### src/rtl/uart_tx_arbiter.sv
// -----------------------------------------------------------------------------
// uart_tx_arbiter
//   Shares a single UART transmitter between N_REQ byte-stream requesters.
//   A round-robin search picks the next owner. The arbiter then drives the
//   transmitter's start / in-progress / done handshake. The grant stays locked
//   to that owner until its byte flagged "last" has finished. An owner that
//   stops offering bytes for LOCK_TIMEOUT cycles loses the lock.
//
// Ports
//   i_Clk            system clock
//   i_Rst_L          asynchronous, active-low reset
//   i_Req_Valid      per-requester byte available (held until its Ready pulse)
//   i_Req_Data       per-requester byte, requester i in [8*i+:8]
//   i_Req_Last       per-requester "byte ends the message" flag
//   o_Req_Ready      one-cycle pulse, byte of requester i accepted
//   i_TX_InProgress  transmitter busy
//   i_TX_Done        transmitter finished / idle
//   o_TX_Start       one-cycle start pulse to the transmitter
//   o_TX_Byte        byte to send, valid with o_TX_Start and held afterwards
//   o_Grant_Valid    a requester owns the transmitter (including while held)
//   o_Grant_Idx      current / most recent owner
//   o_Lock_Abort     one-cycle pulse, lock dropped by timeout
// -----------------------------------------------------------------------------
module uart_tx_arbiter #(
   parameter  int N_REQ        = 4,
   parameter  int LOCK_TIMEOUT = 1024,
   localparam int IW           = $clog2(N_REQ),
   localparam int CW           = $clog2(LOCK_TIMEOUT + 1)
) (
   input  logic                 i_Clk,
   input  logic                 i_Rst_L,
   input  logic [N_REQ-1:0]     i_Req_Valid,
   input  logic [8*N_REQ-1:0]   i_Req_Data,
   input  logic [N_REQ-1:0]     i_Req_Last,
   output logic [N_REQ-1:0]     o_Req_Ready,
   input  logic                 i_TX_InProgress,
   input  logic                 i_TX_Done,
   output logic                 o_TX_Start,
   output logic [7:0]           o_TX_Byte,
   output logic                 o_Grant_Valid,
   output logic [IW-1:0]        o_Grant_Idx,
   output logic                 o_Lock_Abort
);

   localparam logic [1:0] IDLE      = 2'd0;
   localparam logic [1:0] WAIT_ACK  = 2'd1;
   localparam logic [1:0] WAIT_DONE = 2'd2;
   localparam logic [1:0] HOLD      = 2'd3;

   logic [1:0]       r_State;
   logic [IW-1:0]    r_Ptr;
   logic             r_Last;
   logic [CW-1:0]    r_Cnt;

   logic [IW:0]      w_Search;
   logic             w_Issue;
   logic [IW-1:0]    w_Issue_Idx;
   logic [7:0]       w_Issue_Byte;
   logic [N_REQ-1:0] w_Issue_Onehot;
   logic [IW-1:0]    w_Grant_Next;

   // Round-robin search: the first valid index starting at ptr, wrapping modulo
   // N_REQ. This also works when N_REQ is not a power of two. The MSB of the
   // result flags that a winner was found.
   function automatic logic [IW:0] f_Find(input logic [N_REQ-1:0] valid,
                                          input logic [IW-1:0]    ptr);
      logic [IW:0] res;
      int          j;
      res = '0;
      for (int k = 0; k < N_REQ; k++) begin
         j = int'(ptr) + k;
         if (j >= N_REQ) j = j - N_REQ;
         else            j = j;
         if (!res[IW] && valid[j]) res = {1'b1, IW'(j)};
         else                      res = res;
      end
      return res;
   endfunction

   // Modulo-N_REQ increment used to rotate the priority pointer.
   function automatic logic [IW-1:0] f_Next(input logic [IW-1:0] x);
      return (x == IW'(N_REQ - 1)) ? IW'(0) : x + IW'(1);
   endfunction

   // Pick the issuing requester. In IDLE it comes from the round-robin search.
   // In HOLD it can only be the locked owner.
   always_comb begin
      w_Search     = f_Find(i_Req_Valid, r_Ptr);
      w_Grant_Next = f_Next(o_Grant_Idx);
      if (r_State == HOLD) begin
         w_Issue     = i_Req_Valid[o_Grant_Idx];
         w_Issue_Idx = o_Grant_Idx;
      end else if (r_State == IDLE) begin
         w_Issue     = w_Search[IW];
         w_Issue_Idx = w_Search[IW-1:0];
      end else begin
         w_Issue     = 1'b0;
         w_Issue_Idx = o_Grant_Idx;
      end
      w_Issue_Byte   = i_Req_Data[{w_Issue_Idx, 3'b000} +: 8];
      w_Issue_Onehot = {{(N_REQ-1){1'b0}}, 1'b1} << w_Issue_Idx;
   end

   // Arbitration and handshake state machine. All outputs are registered.
   always_ff @(posedge i_Clk or negedge i_Rst_L) begin
      if (!i_Rst_L) begin
         r_State       <= IDLE;
         r_Ptr         <= '0;
         r_Last        <= 1'b0;
         r_Cnt         <= '0;
         o_Req_Ready   <= '0;
         o_TX_Start    <= 1'b0;
         o_TX_Byte     <= 8'h00;
         o_Grant_Valid <= 1'b0;
         o_Grant_Idx   <= '0;
         o_Lock_Abort  <= 1'b0;
      end else begin
         // Start, Ready and Abort are single-cycle pulses.
         o_TX_Start   <= 1'b0;
         o_Req_Ready  <= '0;
         o_Lock_Abort <= 1'b0;

         if (w_Issue) begin
            o_Grant_Idx   <= w_Issue_Idx;
            o_TX_Byte     <= w_Issue_Byte;
            r_Last        <= i_Req_Last[w_Issue_Idx];
            o_Req_Ready   <= w_Issue_Onehot;
            o_TX_Start    <= 1'b1;
            o_Grant_Valid <= 1'b1;
            r_Cnt         <= '0;
            r_State       <= WAIT_ACK;
         end else begin
            case (r_State)
               IDLE: begin
                  r_State <= IDLE;
               end
               WAIT_ACK: begin
                  if (i_TX_InProgress) r_State <= WAIT_DONE;
                  else                 r_State <= WAIT_ACK;
               end
               WAIT_DONE: begin
                  // Done is also high while the transmitter idles. It is only
                  // trusted here, after in-progress has been seen.
                  if (i_TX_Done && r_Last) begin
                     r_Ptr         <= w_Grant_Next;
                     o_Grant_Valid <= 1'b0;
                     r_State       <= IDLE;
                  end else if (i_TX_Done) begin
                     r_Cnt   <= '0;
                     r_State <= HOLD;
                  end else begin
                     r_State <= WAIT_DONE;
                  end
               end
               HOLD: begin
                  // The owner is silent this cycle. Age the lock.
                  if (r_Cnt == CW'(LOCK_TIMEOUT - 1)) begin
                     o_Lock_Abort  <= 1'b1;
                     r_Ptr         <= w_Grant_Next;
                     o_Grant_Valid <= 1'b0;
                     r_Cnt         <= '0;
                     r_State       <= IDLE;
                  end else begin
                     r_Cnt   <= r_Cnt + CW'(1);
                     r_State <= HOLD;
                  end
               end
               default: begin
                  o_Grant_Valid <= 1'b0;
                  r_State       <= IDLE;
               end
            endcase
         end
      end
   end

endmodule

### config.mk
export PLATFORM = ihp-sg13g2
export DESIGN_NAME = uart_tx_arbiter
export DESIGN_NICKNAME = d
export VERILOG_FILES = /design/src/rtl/uart_tx_arbiter.sv
export SDC_FILE = /design/constraint.sdc
export NUM_CORES = 1
export LEC_CHECK = 0
export ABC_AREA = 1
export BUFFER_PORTS_ARGS = -buffer_cell sg13g2_buf_4
export CORE_ASPECT_RATIO = 1.25
export CORE_MARGIN = 17
export CORE_UTILIZATION = 32
export CTS_BUF_LIST = sg13g2_buf_16
export CTS_CLUSTER_DIAMETER = 150
export DETAILED_ROUTE_END_ITERATION = 8
export PLACE_DENSITY = 0.48
export SETUP_SLACK_MARGIN = 0.5
export SLEW_MARGIN = 20
export SYNTH_ARGS = -nofsm -noshare
export SYNTH_HDL_FRONTEND = slang
export SYNTH_SLANG_ARGS = --single-unit
### constraint.sdc
create_clock -name i_Clk -period 2.1 [get_ports i_Clk]
set_clock_uncertainty 0.15 [all_clocks]
set_input_delay 0.315 -clock i_Clk [delete_from_list [all_inputs] [get_ports i_Clk]]
set_output_delay 0.315 -clock i_Clk [all_outputs]
set_load 0.005 [all_outputs]
### ihp-sg13g2_excerpts/config.mk
# From ihp-sg13g2/config.mk (excerpt)
# The design's config.mk overrides what is set with ?=.
export DONT_USE_CELLS += \
sg13g2_lgcp_1 \
sg13g2_sighold \
sg13g2_slgcp_1 \
sg13g2_dfrbp_2
export CORE_MARGIN ?= 17.5
export PLACE_DENSITY ?= 0.65
export MIN_ROUTING_LAYER    ?= Metal2
export MAX_ROUTING_LAYER    ?= Metal5
### ihp-sg13g2_excerpts/tech.lef
# From ihp-sg13g2/lef/sg13g2_tech.lef (excerpt)
LAYER Metal1
  TYPE ROUTING ;
  DIRECTION HORIZONTAL ;
  PITCH 0.42 ;
  WIDTH 0.16 ;
END Metal1
LAYER Metal2
  TYPE ROUTING ;
  DIRECTION VERTICAL ;
  PITCH 0.48 ;
  WIDTH 0.20 ;
END Metal2
LAYER Metal3
  TYPE ROUTING ;
  DIRECTION HORIZONTAL ;
  PITCH 0.42 ;
  WIDTH 0.20 ;
END Metal3
LAYER Metal4
  TYPE ROUTING ;
  DIRECTION VERTICAL ;
  PITCH 0.48 ;
  WIDTH 0.20 ;
END Metal4
LAYER Metal5
  TYPE ROUTING ;
  DIRECTION HORIZONTAL ;
  PITCH 0.42 ;
  WIDTH 0.20 ;
END Metal5
# From ihp-sg13g2/lef/sg13g2_stdcell.lef (excerpt)
SITE CoreSite
  CLASS CORE ;
  SIZE 0.48 BY 3.78 ;
END CoreSite
### ihp-sg13g2_excerpts/setRC.tcl
# From ihp-sg13g2/setRC.tcl (excerpt)
# Resistance in kohm and capacitance in pF, per um of wire. Final timing uses extracted values instead.
set_layer_rc -layer Metal2 -resistance 2.53519E-03 -capacitance 1.69121E-04
set_layer_rc -layer Metal3 -resistance 1.54329E-03 -capacitance 1.82832E-04
set_layer_rc -layer Metal4 -resistance 6.31424E-04 -capacitance 1.66454E-04
set_layer_rc -layer Metal5 -resistance 6.84051E-04 -capacitance 8.57431E-05
set_wire_rc -signal -resistance 2.07259E-03 -capacitance 1.73072E-04
set_wire_rc -clock -resistance 2.48603E-03 -capacitance 1.44812E-04
### ihp-sg13g2_excerpts/cells.lib
/* Parts of the Liberty data used for synthesis and timing (excerpt, values as in the source).
   Cells: for some kinds of gate, the type with the most instances after synthesis of the first run.
   Some cells of the worst setup path after layout of the first run are included. Some of that
   path's arcs have their delay table, with only the index points near the path's slews and loads.
   Further tables are examples, with their first few index points only. Everything else is left out.
   */
/* ihp-sg13g2/lib/sg13g2_stdcell_typ_1p20V_25C.lib */
library (sg13g2_stdcell_typ_1p20V_25C) {
  delay_model : table_lookup;
  capacitive_load_unit (1,pf);
  leakage_power_unit : "1pW";
  time_unit : "1ns";
  voltage_unit : "1V";
  nom_temperature : 25;
  nom_voltage : 1.2;
  operating_conditions (sg13g2_stdcell_typ_1p20V_25C) {
    process : 1;
    temperature : 25;
    voltage : 1.2;
  }
  power_lut_template (POWER_7x7ds1) {
    variable_1 : input_transition_time;
    variable_2 : total_output_net_capacitance;
  }
  lu_table_template (TIMING_DELAY_7x7ds1) {
    variable_1 : input_net_transition;
    variable_2 : total_output_net_capacitance;
  }
  power_lut_template (passive_POWER_7x1ds1) {
    variable_1 : input_transition_time;
  }
  cell (sg13g2_buf_8) {
    area : 23.5872;
    pin (X) {
      direction : "output";
      function : "A";
      max_capacitance : 2.4;
      timing () {
        related_pin : "A";
        timing_sense : positive_unate;
        timing_type : combinational;
        cell_rise (TIMING_DELAY_7x7ds1) {
          index_1 ("0.0186, 0.0966");
          index_2 ("0.001, 0.1872, 0.312");
          values ( \
            "0.0558704, 0.128711, 0.172578", \
            "0.0936785, 0.167695, 0.211413" \
          );
        }
      }
    }
    pin (A) {
      direction : "input";
      capacitance : 0.00856578;
    }
  }
  cell (sg13g2_dfrbpq_1) {
    area : 48.9888;
    cell_leakage_power : 510.516;
    pin (Q) {
      direction : "output";
      function : "IQ";
      max_capacitance : 0.3;
    }
    pin (CLK) {
      direction : "input";
      capacitance : 0.00276968;
      internal_power () {
        rise_power (passive_POWER_7x1ds1) {
          index_1 ("0.0186, 0.0966");
          values ( \
            "0.0110468, 0.0106605" \
          );
        }
      }
    }
    pin (D) {
      direction : "input";
      capacitance : 0.00141962;
    }
    pin (RESET_B) {
      direction : "input";
      capacitance : 0.00508666;
    }
    ff (IQ,IQN) {
      clear : "RESET_B'";
      clocked_on : "CLK";
      next_state : "D";
    }
  }
  cell (sg13g2_inv_1) {
    area : 5.4432;
    cell_leakage_power : 63.0032;
    pin (Y) {
      direction : "output";
      function : "!(A)";
      max_capacitance : 0.3;
    }
    pin (A) {
      direction : "input";
      capacitance : 0.00286745;
    }
  }
  cell (sg13g2_nand2_1) {
    area : 7.2576;
    cell_leakage_power : 81.2456;
    pin (Y) {
      direction : "output";
      function : "!(A*B)";
      max_capacitance : 0.3;
      internal_power () {
        related_pin : "B";
        rise_power (POWER_7x7ds1) {
          index_1 ("0.0186, 0.0966");
          index_2 ("0.001, 0.0234");
          values ( \
            "0.00191815, 0.00206323", \
            "0.00176814, 0.00192937" \
          );
        }
      }
    }
    pin (A) {
      direction : "input";
      capacitance : 0.00288593;
    }
    pin (B) {
      direction : "input";
      capacitance : 0.00297812;
    }
  }
  cell (sg13g2_nand4_1) {
    area : 10.8864;
    pin (Y) {
      direction : "output";
      function : "!(A*B*C*D)";
      max_capacitance : 0.3;
      timing () {
        related_pin : "D";
        timing_sense : negative_unate;
        timing_type : combinational;
        cell_fall (TIMING_DELAY_7x7ds1) {
          index_1 ("0.0186, 0.0966, 0.174");
          index_2 ("0.001, 0.0234, 0.039");
          values ( \
            "0.0829563, 0.26089, 0.383439", \
            "0.108794, 0.289985, 0.412895", \
            "0.1265, 0.313436, 0.436884" \
          );
        }
      }
    }
    pin (A) {
      direction : "input";
      capacitance : 0.00287103;
    }
    pin (B) {
      direction : "input";
      capacitance : 0.00301034;
    }
    pin (C) {
      direction : "input";
      capacitance : 0.00302907;
    }
    pin (D) {
      direction : "input";
      capacitance : 0.00299934;
    }
  }
  cell (sg13g2_nor2_1) {
    area : 7.2576;
    cell_leakage_power : 82.9235;
    pin (Y) {
      direction : "output";
      function : "!(A+B)";
      max_capacitance : 0.3;
      timing () {
        related_pin : "B";
        timing_sense : negative_unate;
        timing_type : combinational;
        cell_rise (TIMING_DELAY_7x7ds1) {
          index_1 ("0.0186, 0.0966");
          index_2 ("0.001, 0.0234");
          values ( \
            "0.0354437, 0.167884", \
            "0.0583183, 0.203188" \
          );
        }
      }
    }
    pin (A) {
      direction : "input";
      capacitance : 0.00304068;
    }
    pin (B) {
      direction : "input";
      capacitance : 0.00291906;
    }
  }
  cell (sg13g2_xnor2_1) {
    area : 14.5152;
    pin (Y) {
      direction : "output";
      function : "!(A^B)";
      max_capacitance : 0.3;
      timing () {
        related_pin : "A";
        timing_sense : non_unate;
        timing_type : combinational;
        cell_rise (TIMING_DELAY_7x7ds1) {
          index_1 ("0.0186, 0.0966, 0.174");
          index_2 ("0.001, 0.0234");
          values ( \
            "0.0543961, 0.186415", \
            "0.0819378, 0.218583", \
            "0.0990472, 0.246367" \
          );
        }
      }
    }
    pin (A) {
      direction : "input";
      capacitance : 0.00562179;
    }
    pin (B) {
      direction : "input";
      capacitance : 0.00508831;
    }
  }
}
=== The excerpt's cells in the synthesized netlist of the first run ===
{| class="wikitable"
|+ Cells by type
! library cell !! number !! total area (µm²)
|-
| nand2_1 || 51 || 370.1
|-
| nor2_1 || 46 || 333.8
|-
| dfrbpq_1 || 33 || 1,616.6
|-
| inv_1 || 30 || 163.3
|-
| nand4_1 || 4 || 43.5
|-
| xnor2_1 || 2 || 29.0
|-
| buf_8 || 1 || 23.6
|-
| types not in the excerpt (18) || 126 || 1,208.4
|-
| all cells || 293 || 3,788.4
|}

=== Cell delays on the worst setup path of the routed design of the first run ===
Loads are pin plus wire capacitance. Wire resistance can move a delay away from a plain table lookup.

* Kind: register to register
* Launch clock arrival: 0.1574 ns

{| class="wikitable"
|+ Arc by arc
! library cell !! timing arc !! transitions !! wire delay to the input (ns) !! input transition (ns) !! load (pF) !! arc delay (ns) !! output arrival (ns)
|-
| dfrbpq_2 || CLK to Q || rise to rise || 0.0000 || 0.0215 || 0.0427 || 0.2338 || 0.3913
|-
| xnor2_1 || A to Y || rise to rise || 0.0007 || 0.0965 || 0.0170 || 0.1793 || 0.5713
|-
| buf_1 || A to X || rise to rise || 0.0002 || 0.1662 || 0.0046 || 0.1123 || 0.6837
|-
| nand4_1 || D to Y || rise to fall || 0.0000 || 0.0337 || 0.0097 || 0.1574 || 0.8412
|-
| nand3_1 || C to Y || fall to rise || 0.0001 || 0.1405 || 0.0065 || 0.0932 || 0.9344
|-
| nand2_2 || B to Y || rise to fall || 0.0000 || 0.0669 || 0.0443 || 0.1496 || 1.0841
|-
| nor2_2 || A to Y || fall to rise || 0.0006 || 0.1452 || 0.0097 || 0.1019 || 1.1866
|-
| buf_8 || A to X || rise to rise || 0.0001 || 0.0703 || 0.0484 || 0.0993 || 1.2860
|-
| nand2_1 || A to Y || rise to fall || 0.0011 || 0.0380 || 0.0034 || 0.0464 || 1.3335
|-
| nand3_1 || A to Y || fall to rise || 0.0000 || 0.0345 || 0.0046 || 0.0412 || 1.3747
|-
| nor2b_1 || A to Y || rise to fall || 0.0000 || 0.0463 || 0.0037 || 0.0366 || 1.4114
|-
| nor2_1 || B to Y || fall to rise || 0.0000 || 0.0260 || 0.0047 || 0.0599 || 1.4713
|}

* Data arrival time: 1.4713 ns
* Required time: 1.9824 ns
* Path slack: 0.5110 ns

==> results of run 1 <==
-- Yosys cell counts (all sizes together) --
library cell / instances
a21o: 1
a21oi: 18
a22oi: 1
buf: 7
dfrbpq: 33
inv: 33
nand2: 63
nand2b: 2
nand3: 40
nand4: 4
nor2: 52
nor2b: 16
nor3: 7
o21ai: 13
xnor2: 2
xor2: 1
-- report_power, final --
group,switching (W),internal (W)
Clock,0.000245,0.000631
Combinational,0.00102,0.000912
Sequential,0.0000974,0.00116
-- layout make-up --
cell class,count,area share (%)
Timing Repair Buffer,108,24.1
Inverter,33,3.45
Multi-Input combinational cell,220,35.3
Sequential cell,33,29.1
Clock buffer,9,7.32
Clock inverter,7,0.684
-- registers in the layout (all words and copies together) (netlist names) --
signal / cells
o_Lock_Abort: 1
o_TX_Start: 1
o_TX_Byte: 8
r_Last: 1
r_Ptr: 2
o_Req_Ready: 4
o_Grant_Valid: 1
o_Grant_Idx: 2
r_State: 2
r_Cnt: 11
-- what timing repair did --
action                                  4_1_cts  5_1_grt
endpoints found under the setup margin       21       23
setup buffers                                 9       22
pin swaps                                     5       17
resized for setup                            15       22
-- stage by stage --
| step | hold slack (ns) | setup slack [ns] | std cells | power, W | instance area [um^2] |
|---|---|---|---|---|---|
| finish | 0.131 | 0.511 | 410 | 0.00407 | 5570 |
| floorplan | 0.117 | 0.672 | 293 | 0.00229 | 3790 |
| detailed placement | 0.130 | 0.344 | 363 | 0.00281 | 4710 |
| global placement | 0.129 | 0.357 | 363 | 0.00282 | 4710 |
| global route | 0.157 | 0.316 | 410 | 0.00437 | 5570 |
| CTS | 0.136 | 0.496 | 388 | 0.00395 | 5330 |
-- worst register-to-register path, delay by kind of cell (launching register included) --
kind	cells	stage delay, ns
XOR/XNOR	1	0.18
flip-flops	1	0.23
buffers and inverters	2	0.21
AND/OR/NAND/NOR	8	0.69
-- cell families after synthesis --
family	count (synthesis)	share of synthesized area (%)
compound gates	33	8.05
simple gates	184	40.9
flops	33	42.7
buf+inv	40	7.28
xor+xnor	3	1.15
-- metal layers --
metal | vias up | track usage, % | part of all wire (%)
Metal5 | - | 0 | 0
Metal4 | 0 | 0.187 | 2.2
Metal3 | 42 | 10.6 | 46
Metal2 | 973 | 15.5 | 52
Metal1 | 1198 | - | -
-- worst paths after layout --
| kind | start | end | cells after the start |
|---|---|---|---|
| worst min register to register | r_Cnt[10] | r_Cnt[10] | 2 |
| min in group asynchronous | i_Rst_L | o_TX_Byte[3] | 1 |
| max in group asynchronous | i_Rst_L | r_Ptr[1] | 3 |
| worst max-delay path | r_Ptr[0] | o_TX_Byte[5] | 11 |
| worst min-delay path | r_Cnt[10] | r_Cnt[10] | 2 |
| worst max register to register | r_Ptr[0] | o_TX_Byte[5] | 11 |
-- layout by cell type (no fill, tap or decap) --
cell type  Yosys  layout
a21o_1         1       1
a21oi_1       18      17
a21oi_2        0       1
a22oi_1        1       1
buf_1          3      33
buf_16         0       9
buf_2          1       7
buf_4          2      62
buf_8          1       6
dfrbpq_1      33      29
dfrbpq_2       0       4
inv_1         30      37
inv_2          1       1
inv_4          2       2
nand2_1       51      44
nand2_2       12      19
nand2b_1       2       2
nand3_1       40      40
nand4_1        4       4
nor2_1        46      39
nor2_2         6      13
nor2b_1       14      14
nor2b_2        2       2
nor3_1         6       4
nor3_2         1       3
o21ai_1       13      13
xnor2_1        2       2
xor2_1         1       1
==> out/qor.yml, run 1 <==
run_status:
  status: "finished clean"
detailed_routing:
  vias: 2213
  drt-pass1-iter-count: 4
  wirelength_metal2_um: 4850
  wl_um: 9320
  drt_iter0_drc: 158
  drc: 0
  antenna_left: 0
  viasPerCell: 5.40
  wl_per_cell_um: 22.7
  wl_metal4_um: 209
  routed-wl-metal3_um: 4270
floorplanning:
  die_w_um: 131
  design.core.area_um2: 11400
  die_area_um2: 20400
  io_pins: 61
  n_tap_cell: 0
  rows: 31
  start_util_pct: 33.3
  die_h_um: 156
timing:
  tightest_slew_ns: 0.260
  rsz0062_at_grt: "true"
  tns_ns: 0
  drv_fanout: 0
  finalSetupViolations: 0
  drv_slew: 0
  maxSlewHeadroom_pct: 89.6
  hold_viol_final: 0
  fin_crit_ns: 1.59
  timing.fmax_mhz: 629
  fin_crit_sh_pct: 75.7
place:
  port-buffer-count: 60
  place_hpwl_um: 7170
  gp_congestion: 0.569
synth:
  synthTopCellsByArea: "dfrbpq_1 43%, nand2_1 9.8%, nand3_1 9.6%"
  synth.net_count: 337
  syn_area_um2: 3790
  yosysTopAreaCell: "dfrbpq_1"
  ys_types: 25
  ys_warn_count: 1
  yosysSeqAreaShare_pct: 42.7
  synthCells: 293
  ys_seq_elements: 33
  yosysTopAreaCellShare_pct: 42.7
  synth.avg_cell_area_um2: 12.9
finish:
  drive_gt1_share_pct: 31.5
  nNetsFinal: 449
  n_fill_cell: 691
  multi_input_area_um2: 1970
  fin_util_pct: 49.1
  syn_to_final_growth_pct: 47.1
  regArea_um2: 1620
  insertedDiodeCount: 0
power:
  power_density_nw_per_um2: 730
  vdd_drop_max_uv: 9590
  p_leak_nw: 400
min_path:
  hp-class: "flip-flop to flip-flop"
critical_path:
  startpoint_type: "flip-flop"
  crit_buf_inv: 2
  worstSetupEndpointType: "flip-flop"
  path_cells: "xnor2_1 > buf_1 > nand4_1 > nand3_1 > nand2_2 > nor2_2 > buf_8 > nand2_1 > nand3_1 > nor2b_1 > nor2_1"
  slowest_delay_ns: 0.23
  ff2ff_setup_slack_ns: 0.51
  crit_fanout: 8
  cp.arrival_ns: 1.47
  cp_slowest_cell: "dfrbpq_2"
  path_common_cell: "nand3_1"
  path_class: "flip-flop to flip-flop"
  cp.required_ns: 1.98
  path_delay_family: "simple AND/OR/NAND/NOR gates"
global_routing:
  grt_pass1_vias: 2183
  antenna_found_initial: 0
  grt_pass1_wl_um: 14300
  grt_max_degree: 9
  grt-ovfl-total: 0
  grt_use_total_pct: 6.43
cts:
  clk_pin_slew_ns: 0.02
  cts_hold_repair.buffers: 0
  ctsHtreeMaxLevel: 3
  cts_tree: "built"
  clockBufferDepth: 2
  clk_latency_ns: 0.16
  cts_buffers: 9
  cts_sinks: 33
  cts-root-buf: "buf_16"
run:
  cap_viol_max_count: 0
No activity file was read; power rests on OpenSTA's default activity.
==> run 2: changes to the inputs <==
==> constraint.sdc (replaced) <==
create_clock -name i_Clk -period 1.47 [get_ports i_Clk]
set_clock_uncertainty 0.15 [all_clocks]
set_input_delay 0.2205 -clock i_Clk [delete_from_list [all_inputs] [get_ports i_Clk]]
set_output_delay 0.2205 -clock i_Clk [all_outputs]
set_load 0.005 [all_outputs]
==> run 2 against run 1 <==
The flow now finishes with violations (negative setup slack). Count of clock-buffer cells in the layout did not move. Critical endpoint is now r_Cnt[1]. Critical path type unchanged. Highest routed layer unchanged. Combinational power rose by 97%. Register-to-register slack got worse by 0.67 ns. Sequential share of layout area fell by 3.8 points.
==> out/qor.yml, run 2 (synthesis gave the netlist of run 1 again) <==
run_status:
  status: "finished with violations"
  violations: "negative setup slack"
critical_path:
  path_common_cell: "buf_1"
  ff2ff_path_depth: 18
  cp_slowest_cell: "dfrbpq_2"
  crit_buf_inv: 16
  path_cells: "buf_1 > buf_1 > buf_1 > buf_1 > buf_1 > buf_1 > buf_1 > buf_1 > buf_1 > buf_1 > buf_1 > buf_1 > buf_1 > buf_1 > buf_1 > buf_1 > nor2_2 > nor2_2"
  path_depth: 18
  slowest_delay_ns: 0.20
  ff2ff_setup_slack_ns: -0.15
  path_delay_family: "buffers and inverters"
  startpoint_type: "flip-flop"
  cp.required_ns: 1.36
  crit_fanout: 4
  path_class: "flip-flop to flip-flop"
  r2r_end: "r_Cnt[1]"
  rr_startpoint: "r_Cnt[1]"
  worstSetupEndpointType: "flip-flop"
  cp.arrival_ns: 1.52
finish:
  nNetsFinal: 507
  final_common_cell: "buf_1"
  top_register: "r_Cnt"
  largest_reg_flops: 11
  insertedDiodeCount: 0
  reg_top3: "r_Cnt: 11 flops, o_TX_Byte: 8 flops, o_Req_Ready: 4 flops"
  drive_gt1_share_pct: 36.3
  syn_to_final_growth_pct: 68.9
  final_cell_mix: "70 x buf_1, 61 x buf_4, 41 x nand2_1, 40 x nand3_1, 35 x inv_1"
floorplanning:
  die_w_um: 131
  design.core.area_um2: 11400
  die_area_um2: 20400
  rows: 31
  io_pins: 61
  die_h_um: 156
  start_util_pct: 33.3
  n_tap_cell: 0
cts:
  cts-root-buf: "buf_16"
  clk_pin_slew_ns: 0.02
  cts_sinks: 33
  cts_tree: "built"
  clockBufferDepth: 2
  cts_hold_repair.buffers: 0
  clk_latency_ns: 0.16
  cts_buffers: 9
  ctsHtreeMaxLevel: 3
detailed_routing:
  antenna_left: 0
  wl_metal4_um: 98
  viasPerCell: 5.03
  routed-wl-metal3_um: 4400
  maxUsedRoutingLayer: "Metal4"
  wl_per_cell_um: 21.0
  drt-pass1-iter-count: 4
  drt_iter0_drc: 96
  wl_um: 9810
  drc: 0
  wirelength_metal2_um: 5310
  vias: 2355
timing:
  post-route-worst-setup-slack_ns: -0.155
  fin_crit_ns: 1.62
  hold_viol_final: 0
  timing.fmax_mhz: 615
  drv_slew: 0
  maxSlewHeadroom_pct: 89.9
  tightest_slew_ns: 0.254
  rsz0062_at_grt: "true"
  fin_crit_sh_pct: 111
  tns_ns: -2.26
  finalSetupViolations: 30
  drv_fanout: 0
place:
  gp_congestion: 0.566
  place_hpwl_um: 7350
  port-buffer-count: 60
  detailedPlace.worstSlack_ns: -0.177
min_path:
  hp-class: "input pin to asynchronous set/reset pin"
global_routing:
  antenna_found_initial: 0
  grt_pass1_wl_um: 15100
  grt_max_degree: 9
  grt-ovfl-total: 0
  grt_pass1_vias: 2431
  grt_use_total_pct: 6.67
power:
  power_density_nw_per_um2: 1070
  vdd_drop_max_uv: 26200
  p_total_w: 0.00684
  p_leak_nw: 361
run:
  cap_viol_max_count: 0
[run 2: how the worst max path moves through the flow]
stage / slack, ns / end / start
after floorplan: 0.07 / o_TX_Byte[0] / r_Ptr[0]
after global placement: -0.16 / o_TX_Byte[2] / r_Ptr[0]
after detailed placement: -0.18 / o_TX_Byte[2] / r_Ptr[0]
after CTS: -0.08 / o_TX_Byte[0] / r_Ptr[0]
after global routing: -0.26 / r_Cnt[1] / r_Cnt[1]
final: -0.15 / r_Cnt[1] / r_Cnt[1]
[run 2: layer usage]
metal | track usage [%] | vias to the layer above
Metal1 | - | 1316
Metal2 | 16.7 | 1017
Metal3 | 10.8 | 22
Metal4 | 0 | 0
Metal5 | 0 | -
[run 2: layout make-up]
class                      count  area [um^2]
multi-input combinational    220         2050
sequential                    33         1620
inverter                      33          207
timing repair buffer         166         2070
clock buffer                   9          408
fill                         674         4960
clock inverter                 7         38.1
[run 2: per-stage QoR]
| step | utilization [%] | instances | hold slack (ns) | area, um^2 |
|---|---|---|---|---|
| floorplan | - | 293 | 0.117 | 3830 |
| global placement | 44.8 | 399 | 0.130 | 5090 |
| detailed placement | 44.8 | 399 | 0.131 | 5090 |
| CTS | 52.9 | 438 | 0.109 | 6010 |
| global route | 56.3 | 468 | 0.110 | 6400 |
| finish | 56.3 | 468 | 0.117 | 6400 |
[run 2: report_power, final]
part | internal, W | switching (W)
logic | 0.00210 | 0.00171
registers | 0.00166 | 0.000119
clock network | 0.000902 | 0.000345
[run 2: timing repair]
action / 4_1_cts / 5_1_grt
gates resized for setup: 48 / 29
endpoints found under the setup margin: 33 / 35
setup buffers: 23 / 30
pin swaps: 31 / 22
==> run 3: changes to the inputs <==
--- a/config.mk
+++ b/config.mk
@@ -8,11 +8,12 @@
 export ABC_AREA = 1
 export BUFFER_PORTS_ARGS = -buffer_cell sg13g2_buf_4
 export CORE_ASPECT_RATIO = 1.25
-export CORE_MARGIN = 17
+export CORE_MARGIN = 24
 export CORE_UTILIZATION = 32
 export CTS_BUF_LIST = sg13g2_buf_16
 export CTS_CLUSTER_DIAMETER = 150
 export DETAILED_ROUTE_END_ITERATION = 8
+export GPL_TIMING_DRIVEN = 0
 export PLACE_DENSITY = 0.48
 export SETUP_SLACK_MARGIN = 0.5
 export SLEW_MARGIN = 20
==> run 3 against run 2 <==
The run still ends with negative setup slack unresolved. Count of clock-buffer cells in the layout did not move. First-iteration DRC count is 42% lower. Power up 5.9%. Clock power is essentially flat. Critical path type unchanged. Highest routed layer unchanged.
==> out/qor.yml, run 3 (synthesis gave the netlist of run 1 again) <==
timing:
  post-route-worst-setup-slack_ns: -0.196
  drv_fanout: 0
  timing.fmax_mhz: 600
  maxSlewHeadroom_pct: 88.8
  hold_viol_final: 0
  finalSetupViolations: 22
  rsz0062_at_grt: "true"
  fin_crit_sh_pct: 113
  tightest_slew_ns: 0.280
  fin_crit_ns: 1.67
  holdWs_ns: 0.106
  drv_slew: 0
critical_path:
  startpoint_type: "flip-flop"
  worstSetupEndpointType: "flip-flop"
  cp.required_ns: 1.36
  crit_fanout: 8
  cp.arrival_ns: 1.56
  path_class: "flip-flop to flip-flop"
detailed_routing:
  wl_metal4_um: 98
  wl_per_cell_um: 23.7
  drt_iter0_drc: 56
  routed-wl-metal3_um: 4750
  viasPerCell: 5.27
  wirelength_metal2_um: 5570
  vias: 2315
  drt-pass1-iter-count: 4
  wl_um: 10400
  antenna_left: 0
  drc: 0
cts:
  cts-root-buf: "buf_16"
  cts_sinks: 33
  clk_latency_ns: 0.16
  cts_buffers: 9
  clk_pin_slew_ns: 0.02
  ctsHtreeMaxLevel: 3
  cts_hold_repair.buffers: 0
  cts_tree: "built"
  clockBufferDepth: 2
place:
  dp.cells: 369
  port-buffer-count: 60
  dpl_cell_area_um2: 4820
  gp_congestion: 0.536
  place_hpwl_um: 7910
floorplanning:
  start_util_pct: 33.3
  rows: 31
  n_tap_cell: 0
  die_w_um: 145
  design.core.area_um2: 11400
  die_area_um2: 24700
  die_h_um: 170
  io_pins: 61
global_routing:
  grt_pass1_vias: 2473
  grt_use_total_pct: 6.05
  antenna_found_initial: 0
  grt-ovfl-total: 0
  grt_pass1_wl_um: 16400
  grt_max_degree: 9
power:
  sw_frac_of_total_pct: 32.3
  seqPwrFrac_pct: 24.6
  p_leak_nw: 369
  combinationalPowerShare_pct: 58.2
  power_density_nw_per_um2: 1140
  p_clk_share_pct: 17.2
  p_total_w: 0.00724
  intPower_w: 0.00490
  vdd_drop_max_uv: 21100
  switching_power_w: 0.00234
finish:
  finalNonFillerCells: 439
  fin_util_pct: 55.9
  insertedDiodeCount: 0
  largest_reg_flops: 11
  top_register: "r_Cnt"
  drive_gt1_share_pct: 41.0
  syn_to_final_growth_pct: 67.5
  design_area_um2: 6350
  final_cell_mix: "63 x buf_4, 43 x buf_1, 40 x nand3_1, 34 x nand2_1, 33 x inv_1"
  nNetsFinal: 478
  n_fill_cell: 654
  final_common_cell: "buf_4"
  reg_top3: "r_Cnt: 11 flops, o_TX_Byte: 8 flops, o_Req_Ready: 4 flops"
run_status:
  violations: "negative setup slack"
  status: "finished with violations"
min_path:
  hp-class: "input pin to flip-flop"
run:
  cap_viol_max_count: 0
[run 3: cell count changes in the layout (fill, tap and decap cells not counted), moves of 2 or more]
cell and delta:
nor2b_2 +2, buf_8 -3, inv_2 +2, nand2_1 -7
inv_1 -2, buf_4 +2, buf_16 +4, nor2b_1 -2
nand2_2 +7, buf_1 -27, buf_2 -5
[run 3: repair_timing]
item / CTS / global route
setup endpoints to repair: 38 / 33
hold endpoints to repair: 0 / 0
gates resized for setup: 83 / 25
setup buffers: 46 / 8
pin swaps: 37 / 31
[run 3: power groups by stage]
stage | Combinational (W) | Sequential (W) | Clock (W)
6_report | 0.00422 | 0.00178 | 0.00124
5_1_grt | 0.00457 | 0.00180 | 0.00130
4_1_cts | 0.00393 | 0.00178 | 0.00126
3_5_place_dp | 0.00248 | 0.00179 | 0
3_3_place_gp | 0.00235 | 0.00178 | 0
2_1_floorplan | 0.00160 | 0.00176 | 0
[run 3: metal layers]
| metal | global-route usage [%] | part of all wire, % | up-vias |
|---|---|---|---|
| Metal4 | 0 | 0.94 | 0 |
| Metal5 | 0 | 0 | - |
| Metal3 | 9.72 | 46 | 20 |
| Metal1 | - | - | 1266 |
| Metal2 | 15.1 | 53 | 1029 |
[run 3: layout make-up]
cell class | instances | area (um^2) | share of cell area (%)
Multi-Input combinational cell | 220 | 2090 | 32.9
Timing Repair Buffer | 130 | 1780 | 28.0
Sequential cell | 33 | 1620 | 25.6
Clock buffer | 9 | 408 | 6.43
Inverter | 33 | 218 | 3.43
Buffer | 7 | 194 | 3.06
Clock inverter | 7 | 38.1 | 0.600
[run 3: worst max-delay path, stage by stage, from the launching register on]
cell	delay, ns
dfrbpq_2	0.18
buf_8	0.08
buf_16	0.08
xnor2_1	0.13
nand2_2	0.08
inv_2	0.03
nor2_2	0.07
nand3_1	0.11
nand3_1	0.08
nand2_2	0.07
buf_8	0.10
buf_16	0.07
buf_16	0.07
nand3_1	0.03
nand3_1	0.10
nor2_2	0.09
nor2_2	0.04
[run 3: through the flow]
stage	worst slack (ns)	setup TNS, ns
after floorplan	0.0678	0
after global placement	-0.232	-3.46
after detailed placement	-0.636	-12.27
after CTS	-0.166	-1.64
after global routing	-0.295	-5.00
final	-0.196	-2.07
[run 3: path summary, 6_finish.rpt]
path,start,endpoint,slack [ns],cells after the start
setup / recovery,r_Ptr[0],o_TX_Byte[1],-0.20,16
hold / removal,i_TX_InProgress,r_State[1],0.11,3
setup reg to reg,r_Ptr[0],o_TX_Byte[1],-0.20,16
hold reg to reg,r_Cnt[10],r_Cnt[10],0.14,2
max in group asynchronous,i_Rst_L,r_Cnt[2],0.55,4
min in group asynchronous,i_Rst_L,o_TX_Byte[7],0.40,3
